==> src/rtl/mem_arbiter.sv <==
// Two-port (fetch/data) arbiter in front of a single-port memory.
// Round-robin on ties, one access per 3 cycles, range-checked stores.
//
// Ports:
//   Clk, Rst_n            clock, async active-low reset
//   i_req/i_addr          fetch request in; i_ack/i_rdata out
//   d_req/d_we/d_addr/d_wdata  data request in; d_ack/d_rdata out
//   err, busy             out-of-range strobe, non-idle flag
//   mem_addr/mem_wdata/mem_we  to memory; mem_rdata from memory
module mem_arbiter #(
  parameter int MEM_WORDS = 513,
  parameter int AW        = 32
) (
  input  logic          Clk,
  input  logic          Rst_n,
  input  logic          i_req,
  input  logic [AW-1:0] i_addr,
  output logic          i_ack,
  output logic [31:0]   i_rdata,
  input  logic          d_req,
  input  logic          d_we,
  input  logic [AW-1:0] d_addr,
  input  logic [31:0]   d_wdata,
  output logic          d_ack,
  output logic [31:0]   d_rdata,
  output logic          err,
  output logic          busy,
  output logic [AW-1:0] mem_addr,
  output logic [31:0]   mem_wdata,
  output logic          mem_we,
  input  logic [31:0]   mem_rdata
);

  typedef enum logic [1:0] {
    IDLE,
    ACCESS,
    RESP
  } state_e;

  state_e        state_q;
  logic          last_d_q;
  logic          win_d_q;
  logic          we_q;
  logic          oor_q;
  logic          i_ack_q;
  logic          d_ack_q;
  logic          err_q;
  logic          busy_q;
  logic          mem_we_q;
  logic [AW-1:0] mem_addr_q;
  logic [31:0]   mem_wdata_q;
  logic [31:0]   i_rdata_q;
  logic [31:0]   d_rdata_q;

  logic          gnt_i_d;
  logic [AW-1:0] addr_d;
  logic          we_d;
  logic [31:0]   wdata_d;
  logic          oor_d;

  // Fetch wins when alone, or on a tie when data won last.
  always_comb begin
    gnt_i_d = i_req & (~d_req | last_d_q);
    addr_d  = gnt_i_d ? i_addr : d_addr;
    we_d    = ~gnt_i_d & d_we;
    wdata_d = gnt_i_d ? 32'h0 : d_wdata;
    oor_d   = addr_d >= AW'(MEM_WORDS);
  end

  always_ff @(posedge Clk or negedge Rst_n) begin
    if (!Rst_n) begin
      state_q     <= IDLE;
      last_d_q    <= 1'b1;
      win_d_q     <= 1'b0;
      we_q        <= 1'b0;
      oor_q       <= 1'b0;
      i_ack_q     <= 1'b0;
      d_ack_q     <= 1'b0;
      err_q       <= 1'b0;
      busy_q      <= 1'b0;
      mem_we_q    <= 1'b0;
      mem_addr_q  <= '0;
      mem_wdata_q <= '0;
      i_rdata_q   <= '0;
      d_rdata_q   <= '0;
    end else begin
      unique case (state_q)
        IDLE: begin
          if (i_req | d_req) begin
            state_q     <= ACCESS;
            win_d_q     <= ~gnt_i_d;
            last_d_q    <= ~gnt_i_d;
            we_q        <= we_d;
            oor_q       <= oor_d;
            busy_q      <= 1'b1;
            mem_addr_q  <= addr_d;
            mem_wdata_q <= wdata_d;
            mem_we_q    <= we_d & ~oor_d;
          end
        end
        ACCESS: begin
          state_q     <= RESP;
          mem_we_q    <= 1'b0;
          mem_wdata_q <= '0;
          i_ack_q     <= ~win_d_q;
          d_ack_q     <= win_d_q;
          err_q       <= oor_q;
          // Stores leave both read-data registers alone.
          if (!we_q) begin
            if (win_d_q) begin
              d_rdata_q <= oor_q ? 32'h0 : mem_rdata;
            end else begin
              i_rdata_q <= oor_q ? 32'h0 : mem_rdata;
            end
          end
        end
        RESP: begin
          state_q    <= IDLE;
          i_ack_q    <= 1'b0;
          d_ack_q    <= 1'b0;
          err_q      <= 1'b0;
          busy_q     <= 1'b0;
          mem_addr_q <= '0;
        end
        default: begin
          state_q <= IDLE;
        end
      endcase
    end
  end

  assign i_ack     = i_ack_q;
  assign d_ack     = d_ack_q;
  assign i_rdata   = i_rdata_q;
  assign d_rdata   = d_rdata_q;
  assign err       = err_q;
  assign busy      = busy_q;
  assign mem_addr  = mem_addr_q;
  assign mem_wdata = mem_wdata_q;
  assign mem_we    = mem_we_q;

endmodule

==> config.mk <==
export PLATFORM = asap7
export DESIGN_NAME = mem_arbiter
export DESIGN_NICKNAME = d
export VERILOG_FILES = /design/src/rtl/mem_arbiter.sv
export SDC_FILE = /design/constraint.sdc
export NUM_CORES = 1
export LEC_CHECK = 0
export ABC_CLOCK_PERIOD_IN_PS = 270
export BUFFER_PORTS_ARGS = -buffer_cell BUFx4_ASAP7_75t_R
export CAP_MARGIN = 10
export CORE_ASPECT_RATIO = 0.7
export CORE_MARGIN = 0.75
export CORE_UTILIZATION = 30
export CORNER = BC
export CTS_CLUSTER_DIAMETER = 20
export DETAILED_ROUTE_END_ITERATION = 6
export GPL_ROUTABILITY_DRIVEN = 0
export PLACE_DENSITY = 0.54
export SLEW_MARGIN = 20
export SYNTH_ARGS = -nofsm -noshare
export SYNTH_HDL_FRONTEND = slang
export SYNTH_SLANG_ARGS = --single-unit
==> constraint.sdc <==
# times in ps, capacitances in fF
create_clock -name Clk -period 270 [get_ports Clk]
set_input_delay 27 -clock Clk [delete_from_list [all_inputs] [get_ports Clk]]
set_output_delay 27 -clock Clk [all_outputs]
set_load 5 [all_outputs]
==> asap7_excerpts/config.mk <==
# Excerpt of asap7/config.mk
# The design's config.mk overrides what is set with ?=.
export DONT_USE_CELLS          = *x1p*_ASAP7* *xp*_ASAP7*
export DONT_USE_CELLS          += SDF* ICG*
export IO_PLACER_H             ?= M4
export IO_PLACER_V             ?= M5
export MIN_ROUTING_LAYER       ?= M2
export MIN_CLK_ROUTING_LAYER   ?= M4
export MAX_ROUTING_LAYER       ?= M7
==> asap7_excerpts/tech.lef <==
# Excerpt of asap7/lef/asap7_tech_1x_201209.lef
LAYER M2
  TYPE ROUTING ;
  DIRECTION HORIZONTAL ;
  WIDTH 0.018 ;
  PITCH 0.045 0.036 ;
END M2
LAYER M3
  TYPE ROUTING ;
  DIRECTION VERTICAL ;
  PITCH 0.036 ;
  WIDTH 0.018 ;
END M3
LAYER M4
  TYPE ROUTING ;
  DIRECTION HORIZONTAL ;
  PITCH 0.048 ;
  WIDTH 0.024 ;
END M4
LAYER M5
  TYPE ROUTING ;
  DIRECTION VERTICAL ;
  PITCH 0.048 ;
  WIDTH 0.024 ;
END M5
LAYER M6
  TYPE ROUTING ;
  DIRECTION HORIZONTAL ;
  PITCH 0.064 ;
  WIDTH 0.032 ;
END M6
LAYER M7
  TYPE ROUTING ;
  DIRECTION VERTICAL ;
  PITCH 0.064 ;
  WIDTH 0.032 ;
  TYPE ROUTING ;
  DIRECTION VERTICAL ;
END M7
# Excerpt of asap7/lef/asap7sc7p5t_28_R_1x_220121a.lef
SITE asap7sc7p5t
  CLASS CORE ;
  SIZE 0.054 BY 0.270 ;
END asap7sc7p5t
==> asap7_excerpts/setRC.tcl <==
# Excerpt of asap7/setRC.tcl
# kohm/um and fF/um, for estimates until the routed wires are extracted.
set_layer_rc -layer M2 -resistance 4.62311E-02 -capacitance 1.84542E-01
set_layer_rc -layer M3 -resistance 3.63251E-02 -capacitance 1.53955E-01
set_layer_rc -layer M4 -resistance 2.03083E-02 -capacitance 1.89434E-01
set_layer_rc -layer M5 -resistance 1.93005E-02 -capacitance 1.71593E-01
set_layer_rc -layer M6 -resistance 1.18619E-02 -capacitance 1.76146E-01
set_layer_rc -layer M7 -resistance 1.25311E-02 -capacitance 1.47030E-01
set_wire_rc -signal -resistance 3.23151E-02 -capacitance 1.73323E-01
set_wire_rc -clock -resistance 5.13971E-02 -capacitance 1.44549E-01
==> asap7_excerpts/cells.lib <==
/* Excerpt of the cell library that the flow read, with its values unchanged. Cells: for some kinds
   of gate, the type with the most instances after synthesis. Some cells of the worst setup path
   after layout are included. Some of that path's arcs have their delay table, with only the index
   points near the path's slews and loads. Units and nominal conditions, the same in each file, are
   given once. Everything else is left out. */
/* asap7/lib/NLDM/asap7sc7p5t_AO_RVT_FF_nldm_211120.lib.gz */
library (asap7sc7p5t_AO_RVT_FF_nldm_211120) {
  delay_model : table_lookup;
  capacitive_load_unit (1,ff);
  leakage_power_unit : "1pW";
  time_unit : "1ps";
  voltage_unit : "1V";
  input_threshold_pct_fall : 50;
  input_threshold_pct_rise : 50;
  nom_temperature : 0;
  nom_voltage : 0.77;
  output_threshold_pct_fall : 50;
  output_threshold_pct_rise : 50;
  slew_lower_threshold_pct_fall : 10;
  slew_lower_threshold_pct_rise : 10;
  slew_upper_threshold_pct_fall : 90;
  slew_upper_threshold_pct_rise : 90;
  operating_conditions (PVT_0P77V_0C) {
    process : 1;
    temperature : 0;
    voltage : 0.77;
  }
  lu_table_template (delay_template_7x7_x1) {
    variable_1 : input_net_transition;
    variable_2 : total_output_net_capacitance;
  }
  cell (AO21x1_ASAP7_75t_R) {
    area : 0.08748;
    leakage_power () {
      value : 82.0151;
    }
    pin (Y) {
      direction : output;
      function : "(A1 * A2) + (B)";
      max_capacitance : 46.08;
    }
    pin (A1) {
      direction : input;
      capacitance : 0.620008;
    }
    pin (A2) {
      direction : input;
      capacitance : 0.634173;
    }
    pin (B) {
      direction : input;
      capacitance : 0.634463;
    }
  }
  cell (AO21x2_ASAP7_75t_R) {
    area : 0.10206;
    pin (Y) {
      direction : output;
      function : "(A1 * A2) + (B)";
      max_capacitance : 92.16;
      timing () {
        related_pin : "A2";
        timing_sense : positive_unate;
        timing_type : combinational;
        cell_rise (delay_template_7x7_x1) {
          index_1 ("10, 20, 40");
          index_2 ("1.44, 2.88, 5.76");
          values ( \
            "16.5757, 19.0694, 23.4483", \
            "19.1779, 21.6981, 26.057", \
            "22.9414, 25.502, 29.9545" \
          );
        }
      }
    }
    pin (A1) {
      direction : input;
      capacitance : 0.619635;
    }
    pin (A2) {
      direction : input;
      capacitance : 0.635558;
    }
    pin (B) {
      direction : input;
      capacitance : 0.635811;
    }
  }
}
/* asap7/lib/NLDM/asap7sc7p5t_INVBUF_RVT_FF_nldm_220122.lib.gz */
library (asap7sc7p5t_INVBUF_RVT_FF_nldm_211120) {
  lu_table_template (delay_template_7x7_x1) {
    variable_1 : input_net_transition;
    variable_2 : total_output_net_capacitance;
  }
  cell (BUFx3_ASAP7_75t_R) {
    area : 0.08748;
    pin (Y) {
      direction : output;
      function : "A";
      max_capacitance : 92.16;
      timing () {
        related_pin : "A";
        timing_sense : positive_unate;
        timing_type : combinational;
        cell_rise (delay_template_7x7_x1) {
          index_1 ("40, 80");
          index_2 ("11.52, 23.04");
          values ( \
            "29.4169, 39.6587", \
            "34.2457, 44.549" \
          );
        }
      }
    }
    pin (A) {
      direction : input;
      capacitance : 0.693513;
    }
  }
  cell (INVx1_ASAP7_75t_R) {
    area : 0.04374;
    leakage_power () {
      value : 32.6162;
    }
    pin (Y) {
      direction : output;
      function : "!A";
      max_capacitance : 46.08;
    }
    pin (A) {
      direction : input;
      capacitance : 0.683716;
    }
  }
  cell (INVx4_ASAP7_75t_R) {
    area : 0.08748;
    pin (Y) {
      direction : output;
      function : "!A";
      max_capacitance : 184.32;
      timing () {
        related_pin : "A";
        timing_sense : negative_unate;
        timing_type : combinational;
        cell_rise (delay_template_7x7_x1) {
          index_1 ("10, 20, 40, 80");
          index_2 ("2.88, 5.76");
          values ( \
            "6.37304, 8.66203", \
            "8.36715, 11.3592", \
            "11.0882, 15.041", \
            "14.8616, 20.26" \
          );
        }
      }
    }
    pin (A) {
      direction : input;
      capacitance : 2.5933;
    }
  }
}
/* asap7/lib/NLDM/asap7sc7p5t_SIMPLE_RVT_FF_nldm_211120.lib.gz */
library (asap7sc7p5t_SIMPLE_RVT_FF_nldm_250407) {
  lu_table_template (delay_template_7x7) {
    variable_1 : input_net_transition;
    variable_2 : total_output_net_capacitance;
  }
  cell (AND3x2_ASAP7_75t_R) {
    area : 0.10206;
    pin (Y) {
      direction : output;
      function : "(A * B * C)";
      max_capacitance : 92.16;
      timing () {
        related_pin : "C";
        timing_sense : positive_unate;
        timing_type : combinational;
        cell_rise (delay_template_7x7) {
          index_1 ("5, 10");
          index_2 ("11.52, 23.04, 46.08");
          values ( \
            "37.0738, 52.7043, 83.2407", \
            "37.7633, 53.3973, 83.9436" \
          );
        }
      }
    }
    pin (A) {
      direction : input;
      capacitance : 0.654126;
    }
    pin (B) {
      direction : input;
      capacitance : 0.612335;
    }
    pin (C) {
      direction : input;
      capacitance : 0.645518;
    }
  }
  cell (NAND2x2_ASAP7_75t_R) {
    area : 0.1458;
    pin (Y) {
      direction : output;
      function : "(!A) + (!B)";
      max_capacitance : 92.16;
      timing () {
        related_pin : "B";
        timing_sense : negative_unate;
        timing_type : combinational;
        cell_fall (delay_template_7x7) {
          index_1 ("10, 20, 40");
          index_2 ("2.88, 5.76, 11.52");
          values ( \
            "8.18775, 11.2237, 17.1119", \
            "10.1078, 13.9841, 20.1783", \
            "12.4305, 17.5801, 25.558" \
          );
        }
      }
    }
    pin (A) {
      direction : input;
      capacitance : 2.09909;
    }
    pin (B) {
      direction : input;
      capacitance : 2.22176;
    }
  }
  cell (NOR2x1_ASAP7_75t_R) {
    area : 0.08748;
    cell_leakage_power : 45.8729;
    leakage_power () {
      value : 45.8729;
    }
    pin (Y) {
      direction : output;
      function : "(!A * !B)";
      max_capacitance : 46.08;
    }
    pin (A) {
      direction : input;
      capacitance : 1.08944;
    }
    pin (B) {
      direction : input;
      capacitance : 1.10419;
    }
  }
}
/* asap7/lib/NLDM/asap7sc7p5t_SEQ_RVT_FF_nldm_220123.lib */
library (asap7sc7p5t_SEQ_RVT_FF_nldm_220123) {
  lu_table_template (delay_template_7x7) {
    variable_1 : input_net_transition;
    variable_2 : total_output_net_capacitance;
  }
  cell (DFFASRHQNx1_ASAP7_75t_R) {
    area : 0.37908;
    leakage_power () {
      value : 190.671;
    }
    pin (QN) {
      direction : output;
      function : "IQN";
      max_capacitance : 46.08;
      timing () {
        related_pin : "CLK";
        timing_sense : non_unate;
        timing_type : rising_edge;
        cell_fall (delay_template_7x7) {
          index_1 ("5, 10");
          index_2 ("5.76, 11.52");
          values ( \
            "56.3899, 71.9257", \
            "57.9249, 73.4601" \
          );
        }
      }
    }
    pin (CLK) {
      direction : input;
      capacitance : 0.503152;
    }
    pin (D) {
      direction : input;
      capacitance : 0.623429;
    }
    pin (RESETN) {
      direction : input;
      capacitance : 0.802909;
    }
    pin (SETN) {
      direction : input;
      capacitance : 1.16446;
    }
    ff (IQN,IQNN) {
      clear : "!SETN";
      clocked_on : "CLK";
      next_state : "!D";
      preset : "!RESETN";
    }
  }
}
### Cells and area after synthesis, for the excerpt's cell types

Instances and area:

| cell | count | area (um^2) |
|---|---|---|
| DFFASRHQNx1 | 139 | 52.692 |
| INVx1 | 136 | 5.949 |
| NOR2x1 | 89 | 7.786 |
| AO21x1 | 60 | 5.249 |
| AO21x2 | 56 | 5.715 |
| BUFx3 | 14 | 1.225 |
| AND3x2 | 2 | 0.204 |
| INVx4 | 2 | 0.175 |
| NAND2x2 | 1 | 0.146 |
| other types (26) | 207 | 22.905 |
| total | 706 | 102.045 |

### Slew, load and delay along the final worst setup path

Extracted parasitics: loads include the wires, and delays are computed at the effective capacitance, not at the whole load.

| launch | value |
|---|---|
| kind | register to register |
| launch clock arrival | 58.6 ps |

Arc by arc:

| cell | arc | edge in and out | wire delay to the input (ps) | input transition (ps) | load (fF) | cell delay (ps) |
|---|---|---|---|---|---|---|
| DFFASRHQNx1 | CLK->QN | rise->fall | 0.0 | 9.4 | 7.30 | 61.7 |
| INVx4 | A->Y | fall->rise | 0.4 | 49.6 | 3.61 | 13.0 |
| NAND2x2 | B->Y | rise->fall | 0.1 | 16.0 | 6.95 | 13.9 |
| INVx4 | A->Y | fall->rise | 0.5 | 26.4 | 2.18 | 8.4 |
| AND3x2 | C->Y | rise->rise | 0.2 | 9.7 | 18.77 | 43.8 |
| BUFx3 | A->Y | rise->rise | 3.9 | 67.9 | 13.09 | 33.5 |
| AO21x2 | A2->Y | rise->rise | 1.6 | 31.7 | 0.80 | 20.2 |

| at the end point | value |
|---|---|
| data arrival time | 260.0 ps |
| data required time | 313.0 ps |
| setup slack | 53.0 ps |

==> metrics.md <==
| Metric | Value |
|---|---|
| Outcome | finished clean |
| # diodes | 0 |
| Final WL | 2.73 mm |
| Commonest non-fill, non-tap cell in the layout | BUFx4 |
| Final core occ | 45.8% |
| Syn Inst Count | 706 |
| Yosys reg bits | 139 |
| Vias in the first global route | 8136 |
| Post-route ant nets | 0 |
| H-tree levels | 4 |
| Post-route DRC | 0 |
| Synth Warn # | 1 |
| F_max | 4610 MHz |
| Synth cell types | 35 |
| Synthesized area | 102 sq um |
| Syn Area/Cell | 0.145 sq um |
| # IOs | 266 |
| Place WS | 57.3 ps |
| Worst path arrival time | 260 ps |
| Crit. End Element | flop |
| DIE WIDTH | 23.5 um |
| Share of cells above drive strength 1 | 45.3% |
| Cts bufs inserted | 17 |
| Post-DP HPWL | 1.96 mm |
| Clk buf depth | 2 |
| Yosys top cell area share | 51.6% |
| Placed cell areas | 135 sq um |
| Worst Path Required | 313 ps |
| Clock slew at reported path FFs | 10 ps |
| Vias per Instance | 6.24 |
| Total GRT Usage | 8.35% |
| CTS tree | done |
| Largest net degree at the start of global routing | 65 |
| Final Critical Period | 217 ps |
| Area Growth Syn to Fin | 49.5% |
| Clk Latency, worst-skew pair | 59 ps |
| WL/cell | 2.01 um |
| Hold path cells | 4 |
| Area contributors post-synth | DFFASRHQNx1, NOR2x1, INVx1 |
| Crit start category | flop |
| Cell accounting for the most synthesized area | DFFASRHQNx1 |
| Core region area | 333 sq um |
| Final setup fails | 0 |
| Pleak | 80.3 nW |
| Global-route wire length before repair | 4.20 mm |
| Rows | 56 |
| Final setup TNS | 0 ps |
| Max cap viols | 0 |
| Fin Hold WS | 2.46 ps |
| Worst min path class | in2reg |
| Port Buf Inserts | 265 |
| Max_slew headroom | 55.2% |
| Die H | 16.9 um |
| Final instance area | 153 sq um |
| Slew @ Worst Pin | 143 ps |
| Most frequent cells in the layout | BUFx4, BUFx2, DFFASRHQNx1, TIEHIx1, INVx1 |
| Via count | 8503 |
| Setup Crit Path Kind | reg2reg |
| Final Skew | 4.34 ps |
| Top_reg_cell synth | DFFASRHQNx1 |
| Register area share after synthesis | 51.6% |
| Fin. Hold Viols | 0 |
| Peak supply drop | 7580 uV |
| Die ar. | 399 sq um |
| Nets@finish | 1372 |
| CTS Sinks | 139 |
| Drt pass-1 iters | 5 |
| RSZ-0062 raised after global routing | false |
| Max Slew Vio Count | 0 |
| R2R cell count | 6 |
| Post-CTS Setup Repair Bufs | 0 |
| PD cells | 23400 nW/um^2 |
| CP max FO | 17 |
| Root Driver | BUFx8 |
| Initial Util | 30.6% |
| Worst setup margin | 53.0 ps |
| Iteration-0 DRC Markers | 166 |
| Final period util | 80.4% |
| GR Overflow Total | 0 |
| Ys async rst share | 100% |
-- kinds of logic after synthesis --
logic type	synth area share [%]
other	0.0429
and+or+nand+nor	16.5
xor gates and xnor gates	0.157
buffers and inverters	11.4
AOI/OAI and AO/OA	20.3
DFF	51.6
-- metal layers --
layer	share of wire [%]	wire length [um]	global-route usage, %
M2	42	1150	20.3
M3	42	1140	14.4
M7	0	0	0
M5	4.2	116	2.12
M6	0	0	0
M4	12	323	4.71
-- critical path: stages, from the launching register on --
cell,delay (ps)
DFFASRHQNx1,62
INVx4,13
NAND2x2,14
INVx4,8
AND3x2,44
BUFx3,34
AO21x2,20
-- sequential cells by signal (all words and copies together) (netlist names), 2 cells and up --
| register | count |
|---|---|
| d_rdata | 32 |
| i_rdata | 32 |
| mem_addr | 32 |
| mem_wdata | 32 |
| state_q | 2 |
-- area by class of cell --
class	count	area (sq um)
clock inverter	7	0.612
fill	1727	181
tap	112	3.27
timing repair buffer	424	39.4
tie	139	6.08
sequential	139	52.7
inverter	140	6.24
multi-input combinational	378	37.6
clock buffer	24	6.71
-- power breakdown --
group / leakage [nW] / internal [W] / switching, W
Combinational: 58.6 / 0.000638 / 0.000882
Sequential: 14.6 / 0.000836 / 0.000127
Clock: 7.12 / 0.000720 / 0.000369
Total: 80.3 / 0.00219 / 0.00138
-- what timing repair did --
action,CTS,global route
hold buffers,139,3
gates resized for setup,0,0
endpoints found under the hold margin,159,3
-- Yosys cell counts, drive strengths merged, types with 12 or more instances --
master	n
AND2	36
AO32	33
AOI21	13
BUF	48
NOR2	89
INV	140
DFFASRHQN	139
OR4	14
OAI22	12
AO21	116
AND3	35
-- per-stage QoR --
step | power [W] | instances
after floorplan | 0.00206 | 844
after global placement | 0.00245 | 1190
after detailed placement | 0.00245 | 1190
after CTS | 0.00360 | 1360
after global routing | 0.00370 | 1363
final | 0.00357 | 1363
-- worst paths after layout --
kind,startpoint,to,slack [ps]
worst max-delay path,state_q[0],d_rdata[6],53
worst min-delay path,d_addr[9],mem_addr[9],2
worst max register to register,state_q[0],d_rdata[6],53
worst min register to register,d_ack,d_ack,39
max in group asynchronous,Rst_n,d_rdata[9],196
min in group asynchronous,Rst_n,i_ack,7
(Power assumes the default switching activity.)
